<file path="src/rtl/if_prefetch_unit_pkg.sv">
`default_nettype none
// ============================================================================
//  Module      : if_prefetch_unit_pkg
//  Description : Shared fetch-pipeline definitions: FSM state encoding,
//                instruction width, NOP word and an address helper.
//  Revision    : 1.0  initial release
// ============================================================================
package if_prefetch_unit_pkg;

    localparam int INST_WIDTH  = 32;
    localparam int ENTRY_WIDTH = 2 * INST_WIDTH;   // {pc, instruction}

    localparam logic [INST_WIDTH-1:0] NOP_WORD = 32'h0000_0000;

    // IDLE: nothing outstanding, WAIT: request outstanding,
    // DISCARD: request outstanding but its response must be dropped.
    typedef enum logic [1:0] {
        ST_IDLE    = 2'd0,
        ST_WAIT    = 2'd1,
        ST_DISCARD = 2'd2
    } fetch_state_t;

    // Fetch addresses are always word aligned.
    function automatic logic [INST_WIDTH-1:0] word_align(input logic [INST_WIDTH-1:0] addr);
        return {addr[INST_WIDTH-1:2], 2'b00};
    endfunction

endpackage
`default_nettype wire

</file>
<file path="src/rtl/if_prefetch_unit_prefetch_fifo.sv">
`default_nettype none
// ============================================================================
//  Module      : prefetch_fifo
//  Description : DEPTH-entry synchronous FIFO of {pc, instruction} pairs with
//                clear, occupancy count and a combinational head word.
//  Revision    : 1.0  initial release
// ============================================================================
module prefetch_fifo
    import if_prefetch_unit_pkg::*;
#(
    parameter int DEPTH = 4
)
(
    input  logic                       clk,
    input  logic                       reset,
    input  logic                       push,
    input  logic                       pop,
    input  logic                       clear,
    input  logic [ENTRY_WIDTH-1:0]     wdata,
    output logic [$clog2(DEPTH):0]     count,
    output logic [ENTRY_WIDTH-1:0]     head
);

    localparam int AW = $clog2(DEPTH);
    localparam int CW = AW + 1;

    logic [ENTRY_WIDTH-1:0] mem [DEPTH];
    logic [AW-1:0]          wr_ptr;
    logic [AW-1:0]          rd_ptr;

    // Pointer and occupancy bookkeeping; clear overrides push and pop.
    always_ff @(posedge clk or posedge reset) begin
        if (reset) begin
            wr_ptr <= '0;
            rd_ptr <= '0;
            count  <= '0;
        end else if (clear) begin
            wr_ptr <= '0;
            rd_ptr <= '0;
            count  <= '0;
        end else begin
            if (push) wr_ptr <= wr_ptr + AW'(1);
            if (pop)  rd_ptr <= rd_ptr + AW'(1);
            case ({push, pop})
                2'b10:   count <= count + CW'(1);
                2'b01:   count <= count - CW'(1);
                default: count <= count;
            endcase
        end
    end

    // Entry storage; contents need no reset because reads are gated by count.
    always_ff @(posedge clk) begin
        if (push && !clear) mem[wr_ptr] <= wdata;
    end

    // An empty FIFO presents all zeros so the consumer sees PC 0 / NOP.
    assign head = (count == '0) ? '0 : mem[rd_ptr];

endmodule
`default_nettype wire

</file>
<file path="src/rtl/if_prefetch_unit.sv">
`default_nettype none
// ============================================================================
//  Module      : if_prefetch_unit
//  Description : Instruction prefetcher. Issues one word request at a time to
//                instruction memory, buffers responses with their PCs and
//                presents the head entry downstream. Handles stall, flush and
//                redirect, dropping responses of abandoned requests.
//  Revision    : 1.0  initial release
// ============================================================================
module if_prefetch_unit
    import if_prefetch_unit_pkg::*;
#(
    parameter int          DEPTH    = 4,
    parameter logic [31:0] RESET_PC = 32'h0000_0000
)
(
    input  logic        clk,
    input  logic        reset,
    input  logic        stall,
    input  logic        flush,
    input  logic        redirect_valid,
    input  logic [31:0] redirect_pc,
    output logic        imem_req,
    output logic [31:0] imem_addr,
    input  logic        imem_ack,
    input  logic [31:0] imem_rdata,
    output logic [31:0] pc_out,
    output logic [31:0] instruction_out,
    output logic        inst_valid
);

    localparam int             CW         = $clog2(DEPTH) + 1;
    localparam logic [CW-1:0]  FULL_COUNT = CW'(DEPTH);

    fetch_state_t           state;
    fetch_state_t           state_next;
    logic                   issue;
    logic [31:0]            fetch_pc;
    logic [31:0]            req_addr;
    logic [CW-1:0]          count;
    logic [ENTRY_WIDTH-1:0] head;
    logic                   kill;
    logic                   buf_valid;
    logic                   do_pop;
    logic                   do_push;
    logic                   room;

    assign kill      = flush | redirect_valid;
    assign buf_valid = (count != '0);
    assign do_pop    = buf_valid & ~stall & ~kill;
    assign do_push   = (state == ST_WAIT) & imem_ack & ~kill;
    // A slot freed by this cycle's pop counts as room for the next request.
    assign room      = (count != FULL_COUNT) | do_pop;

    prefetch_fifo #(
        .DEPTH (DEPTH)
    ) u_fifo (
        .clk   (clk),
        .reset (reset),
        .push  (do_push),
        .pop   (do_pop),
        .clear (kill),
        .wdata ({req_addr, imem_rdata}),
        .count (count),
        .head  (head)
    );

    // FSM state register.
    always_ff @(posedge clk or posedge reset) begin
        if (reset) state <= ST_IDLE;
        else       state <= state_next;
    end

    // FSM next-state and request-issue decision.
    always_comb begin
        state_next = state;
        issue      = 1'b0;
        case (state)
            ST_IDLE: begin
                if (!kill && room) begin
                    state_next = ST_WAIT;
                    issue      = 1'b1;
                end
            end
            ST_WAIT: begin
                // An ack coinciding with a kill still closes the transaction;
                // its data is simply not pushed.
                if (imem_ack)  state_next = ST_IDLE;
                else if (kill) state_next = ST_DISCARD;
            end
            ST_DISCARD: begin
                if (imem_ack) state_next = ST_IDLE;
            end
            default: state_next = ST_IDLE;
        endcase
    end

    // Fetch PC and the held request address.
    always_ff @(posedge clk or posedge reset) begin
        if (reset) begin
            fetch_pc <= word_align(RESET_PC);
            req_addr <= '0;
        end else begin
            if (issue) req_addr <= fetch_pc;
            if (redirect_valid) begin
                fetch_pc <= word_align(redirect_pc);
            end else if (flush) begin
                // Resume at the oldest instruction not yet consumed.
                if (buf_valid)               fetch_pc <= head[ENTRY_WIDTH-1:INST_WIDTH];
                else if (state == ST_WAIT)   fetch_pc <= req_addr;
            end else if (do_push) begin
                fetch_pc <= fetch_pc + 32'd4;
            end
        end
    end

    assign imem_req        = (state != ST_IDLE);
    assign imem_addr       = req_addr;
    assign inst_valid      = buf_valid;
    assign pc_out          = head[ENTRY_WIDTH-1:INST_WIDTH];
    assign instruction_out = buf_valid ? head[INST_WIDTH-1:0] : NOP_WORD;

endmodule
`default_nettype wire

</file>
<file path="config.mk">
export PLATFORM = ihp-sg13g2
export DESIGN_NAME = if_prefetch_unit
export DESIGN_NICKNAME = d
export VERILOG_FILES = /design/src/rtl/if_prefetch_unit_pkg.sv /design/src/rtl/if_prefetch_unit_prefetch_fifo.sv /design/src/rtl/if_prefetch_unit.sv
export SDC_FILE = /design/constraint.sdc
export NUM_CORES = 1
export LEC_CHECK = 0
export ABC_AREA = 1
export BUFFER_PORTS_ARGS = -buffer_cell sg13g2_buf_1
export CAP_MARGIN = 25
export CORE_ASPECT_RATIO = 0.5
export CORE_UTILIZATION = 55
export CTS_BUF_LIST = sg13g2_buf_4
export CTS_CLUSTER_SIZE = 7
export DETAILED_ROUTE_END_ITERATION = 6
export GPL_TIMING_DRIVEN = 1
export PLACE_DENSITY = 0.84
export SLEW_MARGIN = 20
export SYNTH_ARGS = -nofsm -noshare
export SYNTH_HDL_FRONTEND = slang
export SYNTH_HIERARCHICAL = 1
export SYNTH_SLANG_ARGS = --single-unit
export TNS_END_PERCENT = 5
</file>
<file path="constraint.sdc">
create_clock -name clk -period 5.24 [get_ports clk]
set_input_delay 1.31 -clock clk [delete_from_list [all_inputs] [get_ports clk]]
set_output_delay 1.31 -clock clk [all_outputs]
set_load 0.02 [all_outputs]
</file>
==> impl_results.md, run 1 <==
* FP Rows at 44
* Gr usage total at 9.874%
* Worst Max-Slew Pin Slew at 0.6503 ns
* Gate Count Post-Synth at 2,015
* Yosys top cell by area: dfrbpq_1
* Post-DP HPWL at 45,970 um
* Die height at 203.9 um
* Num CTS Buffers at 61
* Layout Skew at 0.02904 ns
* Hold Slack at 0.2901 ns
* Root Driver: buf_4
* Setup TNS at 0 ns
* Via count at 14,360
* Clk sink count at 329
* Layout area overhead at 10.08%
* CP Max Fanout at 8
* Skew-Pair Late Insertion Delay at 0.44 ns
* Slew Limit Fails at 0
* Share of the synthesized area in the top cell type at 51.38%
* Fill cells at 3,016
* GP Congestion at 0.4924
* WP buf/inv at 8
* CTS resizes at 0
* Period utilisation layout at 70.45%
* Maximum root-to-sink buffer count at 3
* Clk pin slew, worst setup/hold paths at 0.05 ns
* Netlist cell types at 30
* PD cells at 151.3 mW/mm^2
* Avg Vias per Cell at 5.541
* First drt pass iteration count at 5
* Critical path, cell by cell: inv_2 -> buf_1 -> buf_1 -> buf_1 -> buf_1 -> buf_1 -> buf_1 -> a21oi_1 -> o21ai_1 -> a21oi_1 -> nor2b_1 -> buf_1
* Total power at 0.005225 W
* CP delay by family, top: buffers and inverters
* Setup Viol. Count Final at 0
* Slowest-stage cell, CP: dfrbpq_1
* CTS tree: done
* IR drop worst, VDD at 4.314 mV
* CP Launch Type: register
* Tap Count at 0
* Largest net degree at the start of global routing at 9
* Max Cap Viol at 0
* CORE AREA at 0.05612 sq mm
* Unrepaired setup endpoints after global routing: no
* Layout cell share with drive strength beyond 1 at 3.627%
* Grt total ovfl at 0
* Yosys reg bits at 329
* Number of port buffers at 165
* Crit end category: primary output
* Residual DRC count at 0
* Nets at 2,631
* Initial detailed-routing violation count at 859
* Largest stage delay on the critical path at 0.27 ns
* Syn avg cell area at 15.57 sq um
* Post-CTS Setup Inserts at 0
* Critical path type: register to primary output
* CTS Hold Bufs at 0
* Tmin final at 3.692 ns
* Seq/Total Area, Yosys at 51.38%
* I/O Pins at 168
* Mapped cell area at 0.03137 sq mm
* Floorplan die width at 372.7 um
* Pleak at 1477 nW
* Die ar. at 0.07599 sq mm
* Final Util at 61.53%
* H-Tree Depth at 3
* Final wirelength at 58,510 um
* Ys Warns at 4
* First-pass GRT wire length at 92,650 um
* Crit path arrival time at 2.38 ns
* Critical path data required time at 3.93 ns
* Initial antenna violation count at 0
* Leading cell types by total area after synthesis: dfrbpq_1, o21ai_1, nand2_1
* Post-DRT Antenna Nets at 0
* Most frequent CP cell: buf_1
* N_diodes at 0
* Fmax at 270.9 MHz
* Outcome: finished clean
* Fin. Hold Viols at 0
* Max-fanout violation count at 0
* Starting Density at 55.89%
* Hold crit path type: register to register
* DR WL/cell at 22.57 um
* Rel. slew slack at 74.07%
* Vias in the first global route at 14,490
==> final cells by class <==
| cell class | instances | area (sq um) | area share [%] |
|---|---|---|---|
| multi-input cells | 1339 | 11620 | 33.64 |
| flip-flops and latches | 329 | 16120 | 46.67 |
| clock inverters | 29 | 168.7 | 0.4886 |
| inverters | 201 | 1116 | 3.231 |
| tie cells | 256 | 1858 | 5.380 |
| clock buffers | 65 | 943.5 | 2.732 |
| repair buffers | 373 | 2711 | 7.850 |
==> cell families after synthesis <==
logic type             after synthesis  synth area share (%)
AO/OA/AOI/OAI                      570                 16.56
XOR/XNOR                             3                0.1388
buffers and inverters              346                 11.56
flip-flops                         329                 51.38
multiplexers                         5                0.2950
other                                1               0.02314
AND/OR/NAND/NOR                    761                 20.04
==> tightest hold or removal path: cells and delay by family, from the launching register on <==
family / cells / cell delay (ns)
compound gates: 1 / 0.04
flops: 1 / 0.18
simple gates: 1 / 0.04
==> power breakdown <==
part | internal, W | switching (W) | total, W
combinational | 0.000156 | 0.000312 | 0.000468
sequential | 0.00360 | 0.0000867 | 0.00369
clock | 0.000474 | 0.000593 | 0.00107
total | 0.00423 | 0.000992 | 0.00523
==> path summary, 6_finish.rpt <==
path | from | to | slack, ns | cells past startpoint
setup / recovery | u_fifo/rd_ptr[0] | instruction_out[10] | 1.55 | 12
hold / removal | u_fifo/mem[1][8] | u_fifo/mem[1][8] | 0.29 | 2
setup reg to reg | u_fifo/count[1] | fetch_pc[29] | 2.60 | 14
hold reg to reg | u_fifo/mem[1][8] | u_fifo/mem[1][8] | 0.29 | 2
max in group asynchronous | reset | imem_addr[31] | 3.17 | 5
min in group asynchronous | reset | fetch_pc[2] | 1.25 | 2
==> stage by stage <==
stage / instance area [sq um] / setup slack (ns) / instances
after CTS: 34530 / 1.519 / 2592
after global placement: 33420 / 1.832 / 2498
after detailed placement: 33420 / 1.769 / 2498
final: 34530 / 1.548 / 2592
after floorplan: 33220 / 2.555 / 2270
after global routing: 34530 / 1.297 / 2592
==> cells in the mapped netlist (all sizes together) <==
cell	count
a22oi	8
a21o	3
mux2	5
nor3	11
nor2	25
xnor2	3
o21ai	402
nand2b	185
buf	145
inv	201
nand2	353
nand3b	1
dfrbpq	329
and2	1
nand4	5
tiehi	1
nor2b	34
a21oi	157
nand3	146
==> sequential cells by signal, summed over array words and instances (netlist names) <==
name	flops
state	2
imem_addr	32
fetch_pc	32
u_fifo/rd_ptr	2
u_fifo/count	3
u_fifo/mem	256
u_fifo/wr_ptr	2
==> placed cells by master, fill, tap and decap left out <==
master,instances
buf_1,371
xnor2_1,3
tiehi,256
and2_1,1
nor2_2,2
nand3b_1,1
nand2b_2,2
nor3_2,4
mux2_1,4
mux2_2,1
nand3_1,146
buf_2,2
inv_2,15
nand2b_1,183
a21oi_1,157
nor3_1,7
nand4_1,5
o21ai_1,402
dfrbpq_1,329
buf_4,65
nor2_1,23
nand2_2,2
inv_1,214
nand2_1,351
a22oi_1,8
inv_4,1
nor2b_1,34
a21o_1,3
==> per-layer routing <==
layer   wire [um]  share of wire (%)  up-vias  GRT usage (%)
Metal4       1811                3.1        4         0.1946
Metal5         17              0.029        -              0
Metal2      31930                 55     6344          24.81
Metal1          -                  -     7699              -
Metal3      24750                 42      315          15.39
Note: power is estimated with default switching activity, not from simulation.
==> inputs of run 2 (changes only) <==
==> constraint.sdc (replaced) <==
create_clock -name clk -period 3.7 [get_ports clk]
set_input_delay 0.925 -clock clk [delete_from_list [all_inputs] [get_ports clk]]
set_output_delay 0.925 -clock clk [all_outputs]
set_load 0.02 [all_outputs]
==> run 2 against run 1 <==
Effect of this change: total power rose by 42%; sequential power rose by 42%; clock-buffer cell count did not move; non-clock buffer count rose by 20; die area did not move; flip-flop and latch count did not move.
==> impl_results.md, run 2 (synthesis results as in run 1) <==
* Largest register FFs at 256 (unchanged)
* Maximum root-to-sink buffer count at 3 (unchanged)
* Tmin final at 3.057 ns
* Comb pwr share at 9.0% (about the same)
* Pleak at 1477 nW (about the same)
* Crit end category: primary output
* Post-DP HPWL at 46,710 um (+1.6%)
* Critical path type: register to primary output
* Final Util at 61.83% (+0.30 points)
* CORE AREA at 0.05612 sq mm (unchanged)
* Floorplan die width at 372.7 um (unchanged)
* CTS tree: done
* Psw at 0.001423 W (+43%)
* Crit path arrival time at 2.13 ns (-0.25 ns)
* Reg-to-reg critical path endpoint: fetch_pc[29]
* Clk pin slew, worst setup/hold paths at 0.05 ns (about the same)
* Die height at 203.9 um (unchanged)
* Hold depth at 2 (unchanged)
* Grt total ovfl at 0 (unchanged)
* Residual DRC count at 0 (unchanged)
* Vias in the first global route at 14,380 (-0.74%)
* Post-DRT Antenna Nets at 0 (unchanged)
* Initial antenna violation count at 0 (unchanged)
* Most common library cell in the layout ignoring fill and taps: o21ai_1
* Unrepaired setup endpoints after global routing: no
* Fin. Hold Viols at 0 (unchanged)
* DR WL/cell at 22.63 um (+0.26%)
* Fmax at 327.2 MHz
* I/O Pins at 168 (unchanged)
* Final wirelength at 59,120 um (+1.0%)
* Gr usage total at 9.937% (+0.063 points)
* Worst Max-Slew Pin Slew at 0.5950 ns (-0.05531 ns)
* N_diodes at 0 (unchanged)
* H-Tree Depth at 3 (unchanged)
* Fill cells at 2,961 (-1.8%)
* Root Driver: buf_4
* Hold Path End: u_fifo/mem[1][60]
* Max-fanout violation count at 0 (unchanged)
* Layout cell share with drive strength beyond 1 at 3.790% (+0.16 points)
* Hold path start: u_fifo/mem[1][60]
* Power Internal at 0.005994 W (+42%)
* Rel. slew slack at 76.27% (+2.2 points)
* Part of the power in registers at 70.5% (about the same)
* Num CTS Buffers at 61 (unchanged)
* Largest Register: u_fifo/mem
* GP Congestion at 0.4983 (+1.2%)
* Clock Power Share at 20.6% (about the same)
* Skew-Pair Late Insertion Delay at 0.43 ns (about the same)
* Outcome: finished clean
* Setup TNS at 0 ns (unchanged)
* Sw Share at 19.18% (+0.19 points)
* Critical path data required time at 2.77 ns (-1.16 ns)
* Die ar. at 0.07599 sq mm (unchanged)
* Crit Reg-Reg Startpoint: fetch_pc[3]
* Most frequent cells in the layout: o21ai_1, buf_1, nand2_1
* Final worst slack at 0.6434 ns (-0.9050 ns)
* Cell count of the worst reg-to-reg path at 16 (+2)
* Period utilisation layout at 82.61%
* Nets at 2,651 (+0.76%)
* CP Launch Type: register
* Number of port buffers at 165 (unchanged)
* Via count at 14,540 (+1.2%)
* Max Cap Viol at 0 (unchanged)
* Slew Limit Fails at 0 (unchanged)
* Worst R2R Setup Slack at 1.10 ns (-1.50 ns)
* IR drop worst, VDD at 8.489 mV (+97%)
* CP Max Fanout at 8 (unchanged)
* Post-CTS Setup Inserts at 0 (unchanged)
* FP Rows at 44 (unchanged)
* Clk sink count at 329 (unchanged)
* Tap Count at 0 (unchanged)
* PD cells at 213.8 mW/mm^2 (+41%)
* First drt pass iteration count at 5 (unchanged)
* Hold crit path type: register to register
* First-pass GRT wire length at 93,180 um (+0.57%)
* Initial detailed-routing violation count at 829 (-3.5%)
* Starting Density at 55.89% (unchanged)
* Avg Vias per Cell at 5.565 (+0.44%)
* CTS Hold Bufs at 0 (unchanged)
* Largest net degree at the start of global routing at 9 (unchanged)
* Pre-CTS WS at 0.8118 ns (-0.9567 ns)
* CTS resizes at 0 (unchanged)
* Setup Viol. Count Final at 0 (unchanged)
* Layout Skew at 0.02334 ns (-0.005701 ns)
* Layout area overhead at 10.62%
run 2: worst max-delay path: stages (launching register included):
cell and delay, ns:
dfrbpq_1 0.24, nor3_1 0.43, buf_1 0.33, buf_1 0.22, buf_1 0.21, a21oi_1 0.07
nor2b_1 0.08, buf_1 0.12
run 2: area by class of cell:
type	instances	area (sq um)	share of cell area, %
Sequential cell	329	16120	46.45
Multi-Input combinational cell	1339	11620	33.48
Timing Repair Buffer	393	2878	8.293
Tie cell	256	1858	5.354
Inverter	201	1116	3.216
Clock buffer	65	943.5	2.719
Clock inverter	29	170.6	0.4915
run 2: per-layer routing:
layer	wire, um	vias up	global-route usage (%)
Metal3	25310	387	15.69
Metal1	-	7749	-
Metal4	2087	2	0.1112
Metal5	2	-	0
Metal2	31730	6399	24.80
run 2: stage by stage:
step	hold slack (ns)	instance area [sq um]	total power (W)	cells
6_report	0.2913	34700	0.007419	2612
5_1_grt	0.3049	34700	0.007669	2612
2_1_floorplan	0.2643	33220	0.005708	2270
3_3_place_gp	0.2743	33590	0.005917	2518
3_5_place_dp	0.2784	33590	0.005949	2518
4_1_cts	0.2934	34700	0.007422	2612
run 2: how the worst max path moves through the flow:
stage                          from                  end  depth (start not counted)
finish              u_fifo/count[1]  instruction_out[12]                          7
global route        u_fifo/count[1]   instruction_out[6]                          7
CTS                 u_fifo/count[1]   instruction_out[6]                          7
detailed placement            flush    u_fifo/mem[1][16]                         11
global placement              flush    u_fifo/mem[0][46]                         11
floorplan                     flush    u_fifo/mem[2][35]                         11
run 2: power groups by stage:
stage	sequential [W]	combinational (W)	clock, W
after detailed placement	0.00529	0.000655	0
after global routing	0.00524	0.000746	0.00169
after floorplan	0.00529	0.000413	0
after CTS	0.00522	0.000660	0.00154
after global placement	0.00528	0.000634	0
final	0.00523	0.000667	0.00153
==> inputs of run 3 (changes only) <==
--- a/config.mk
+++ b/config.mk
@@ -5,7 +5,7 @@
 export SDC_FILE = /design/constraint.sdc
 export NUM_CORES = 1
 export LEC_CHECK = 0
-export ABC_AREA = 1
+export ABC_AREA = 0
 export BUFFER_PORTS_ARGS = -buffer_cell sg13g2_buf_1
 export CAP_MARGIN = 25
 export CORE_ASPECT_RATIO = 0.5
@@ -14,7 +14,7 @@
 export CTS_CLUSTER_SIZE = 7
 export DETAILED_ROUTE_END_ITERATION = 6
 export GPL_TIMING_DRIVEN = 1
-export PLACE_DENSITY = 0.84
+export PLACE_DENSITY = 0.87
 export SLEW_MARGIN = 20
 export SYNTH_ARGS = -nofsm -noshare
 export SYNTH_HDL_FRONTEND = slang
==> constraint.sdc (replaced) <==
create_clock -name clk -period 2.72 [get_ports clk]
set_input_delay 0.68 -clock clk [delete_from_list [all_inputs] [get_ports clk]]
set_output_delay 0.68 -clock clk [all_outputs]
set_load 0.02 [all_outputs]
==> run 3 against run 2 <==
Effect of this change: utilization rose by 0.76 points; synthesized cell count decreased by 37%; setup slack got worse by 0.42 ns; worst hold slack improved by 0.023 ns; combinational power is 54% higher; sequential share of layout area increased by 1.2 points; global-route usage shrank 0.43 points; clock-buffer cell count did not move; final cell count decreased by 30%.
==> impl_results.md, run 3 <==
* Outcome: finished clean
* Crit Reg-Reg Startpoint: state[0]
* Rel. slew slack at 83.75% (+7.5 points)
* Most frequent cells in the layout: dfrbpq_1, mux2_1, buf_1
* Die height at 201.3 um (-1.3%)
* Avg Vias per Cell at 6.102 (+9.6%)
* Tmin final at 2.495 ns
* Crit path arrival time at 1.82 ns (-0.31 ns)
* Gr usage total at 9.510% (-0.43 points)
* Seq/Total Area, Yosys at 53.01% (+1.6 points)
* Fin. Hold Viols at 0 (unchanged)
* Max Cap Viol at 0 (unchanged)
* Yosys reg bits at 329 (unchanged)
* Floorplan die width at 367.5 um (-1.4%)
* Post-DP HPWL at 41,670 um (-11%)
* Sw Share at 18.87% (-0.31 points)
* Layout Skew at 0.02269 ns (-0.0006505 ns)
* Max-fanout violation count at 0 (unchanged)
* Pleak at 1449 nW (-1.8%)
* Unrepaired setup endpoints after global routing: no
* Gate Count Post-Synth at 1,270 (-37%)
* CORE AREA at 0.05399 sq mm (-3.8%)
* CP Launch Type: register
* Post-CTS Setup Inserts at 0 (unchanged)
* DR WL/cell at 30.00 um (+33%)
* Period utilisation layout at 91.75%
* Psw at 0.001969 W (+38%)
* Critical path type: register to primary output
* Grt total ovfl at 0 (unchanged)
* Worst Max-Slew Pin Slew at 0.4074 ns (-0.1876 ns)
* Mapped cell area at 0.03040 sq mm (-3.1%)
* Final wirelength at 54,550 um (-7.7%)
* Vias in the first global route at 11,800 (-18%)
* Largest register FFs at 256 (unchanged)
* CP Max Fanout at 8 (unchanged)
* Initial detailed-routing violation count at 582 (-30%)
* Ys Warns at 4 (unchanged)
* Critical path origin: u_fifo/rd_ptr[0]
* First drt pass iteration count at 5 (unchanged)
* Number of port buffers at 165 (unchanged)
* Final worst slack at 0.2245 ns (-0.4189 ns)
* Largest net degree at the start of global routing at 9 (unchanged)
* Syn avg cell area at 23.94 sq um (+54%)
* Reg-to-reg critical path endpoint: u_fifo/mem[2][26]
* Setup Viol. Count Final at 0 (unchanged)
* Die ar. at 0.07396 sq mm (-2.7%)
* Root Driver: buf_4
* Tap Count at 0 (unchanged)
* CTS resizes at 0 (unchanged)
* Setup TNS at 0 ns (unchanged)
* Initial antenna violation count at 0 (unchanged)
* Comb pwr share at 9.8% (+0.8 points)
* Part of the power in registers at 70.8% (+0.3 points)
* Post-DRT Antenna Nets at 0 (unchanged)
* Critical path data required time at 2.04 ns (-0.73 ns)
* Residual DRC count at 0 (unchanged)
* Slew Limit Fails at 0 (unchanged)
* Most common library cell in the layout ignoring fill and taps: dfrbpq_1
* Skew-Pair Late Insertion Delay at 0.44 ns (about the same)
* Cell count of the worst reg-to-reg path at 7 (-9)
* Worst R2R Setup Slack at 0.81 ns (-0.29 ns)
* Fmax at 400.7 MHz
* FP Rows at 43 (-2.3%)
* IR drop worst, VDD at 4.505 mV (-47%)
* Clock Power Share at 19.3% (-1.3 points)
* Largest Register: u_fifo/mem
* First-pass GRT wire length at 83,870 um (-10%)
* Most common cell in the netlist: dfrbpq_1
* Yosys top cell by area: dfrbpq_1
* Hold crit path type: register to register
* Nets at 1,866 (-30%)
* Synth top cells by count: dfrbpq_1, mux2_1, nor2b_1
* CTS tree: done
* GP Congestion at 0.4685 (-6.0%)
* N_diodes at 0 (unchanged)
* Top_reg_cell synth: dfrbpq_1
* Clk sink count at 329 (unchanged)
* Pre-CTS WS at 0.4313 ns (-0.3805 ns)
* CTS Hold Bufs at 0 (unchanged)
* Num CTS Buffers at 59 (-3.3%)
* Layout cell share with drive strength beyond 1 at 5.776% (+2.0 points)
* Critical path destination: pc_out[9]
* Crit end category: primary output
* Maximum root-to-sink buffer count at 3 (unchanged)
* Netlist cell types at 37 (+23%)
* H-Tree Depth at 3 (unchanged)
* Layout area overhead at 11.15%
* Clk pin slew, worst setup/hold paths at 0.05 ns (about the same)
* Power Internal at 0.008466 W (+41%)
* Via count at 11,090 (-24%)
* Starting Density at 56.31% (+0.42 points)
* Share of the synthesized area in the top cell type at 53.01% (+1.6 points)
* Leading cell types by total area after synthesis: dfrbpq_1, mux2_1, mux4_1
* PD cells at 308.8 mW/mm^2 (+44%)
* I/O Pins at 168 (unchanged)
run 3: cells by family (layout without fill, tap and decap cells):
kind of cell | count (synthesis) | in the layout | synth area share [%]
compound gates | 120 | 120 | 4.146
simple gates | 316 | 316 | 9.393
mux | 365 | 365 | 25.98
buf+inv | 127 | 420 | 6.869
xor+xnor | 12 | 12 | 0.5729
other cells | 1 | 256 | 0.02387
flops | 329 | 329 | 53.01
run 3: layer usage:
metal / wire length, um / GRT usage [%] / vias to the layer above
Metal1: - / - / 5740
Metal2: 30450 / 24.98 / 5049
Metal3: 22250 / 14.13 / 305
Metal4: 1848 / 0.2849 / 0
Metal5: 0 / 0.004571 / -
run 3: final cells by class:
type,instances,area [sq um]
repair buffers,311,2439
inverters,26,141.5
flip-flops and latches,329,16120
tie cells,256,1858
multi-input cells,813,12190
fillers,2527,20200
clock inverters,18,103.4
clock buffers,65,943.5
run 3: metrics by stage:
stage	hold WS, ns	util (%)	instance area (sq um)	power, W	cells
4_1_cts	0.3164	62.59	33790	0.01045	1818
3_5_place_dp	0.3028	60.65	32750	0.008498	1735
5_1_grt	0.3307	62.59	33790	0.01076	1818
3_3_place_gp	0.2937	60.65	32750	0.008459	1735
6_report	0.3141	62.59	33790	0.01044	1818
2_1_floorplan	0.2813	-	32250	0.008139	1525
run 3: worst min-delay path by stage:
stage,endpoint,cells past startpoint,start
after floorplan,fetch_pc[10],2,fetch_pc[10]
after global placement,fetch_pc[0],2,fetch_pc[0]
after detailed placement,fetch_pc[1],2,fetch_pc[1]
after CTS,fetch_pc[1],2,fetch_pc[1]
after global routing,u_fifo/mem[3][31],1,u_fifo/mem[3][31]
final,fetch_pc[1],2,fetch_pc[1]
run 3: critical path, cell delays in order, from the launching register on:
cell and delay, ns:
dfrbpq_1 0.36, buf_1 0.40, mux4_1 0.28, nor2b_1 0.18, buf_1 0.17
run 3: power by group through the flow:
stage                     sequential [W]  combinational, W  clock (W)
after floorplan                  0.00744          0.000700          0
final                            0.00739           0.00103    0.00202
after global placement           0.00747          0.000991          0
after CTS                        0.00739           0.00102    0.00204
after global routing             0.00743           0.00112    0.00221
after detailed placement         0.00748           0.00102          0
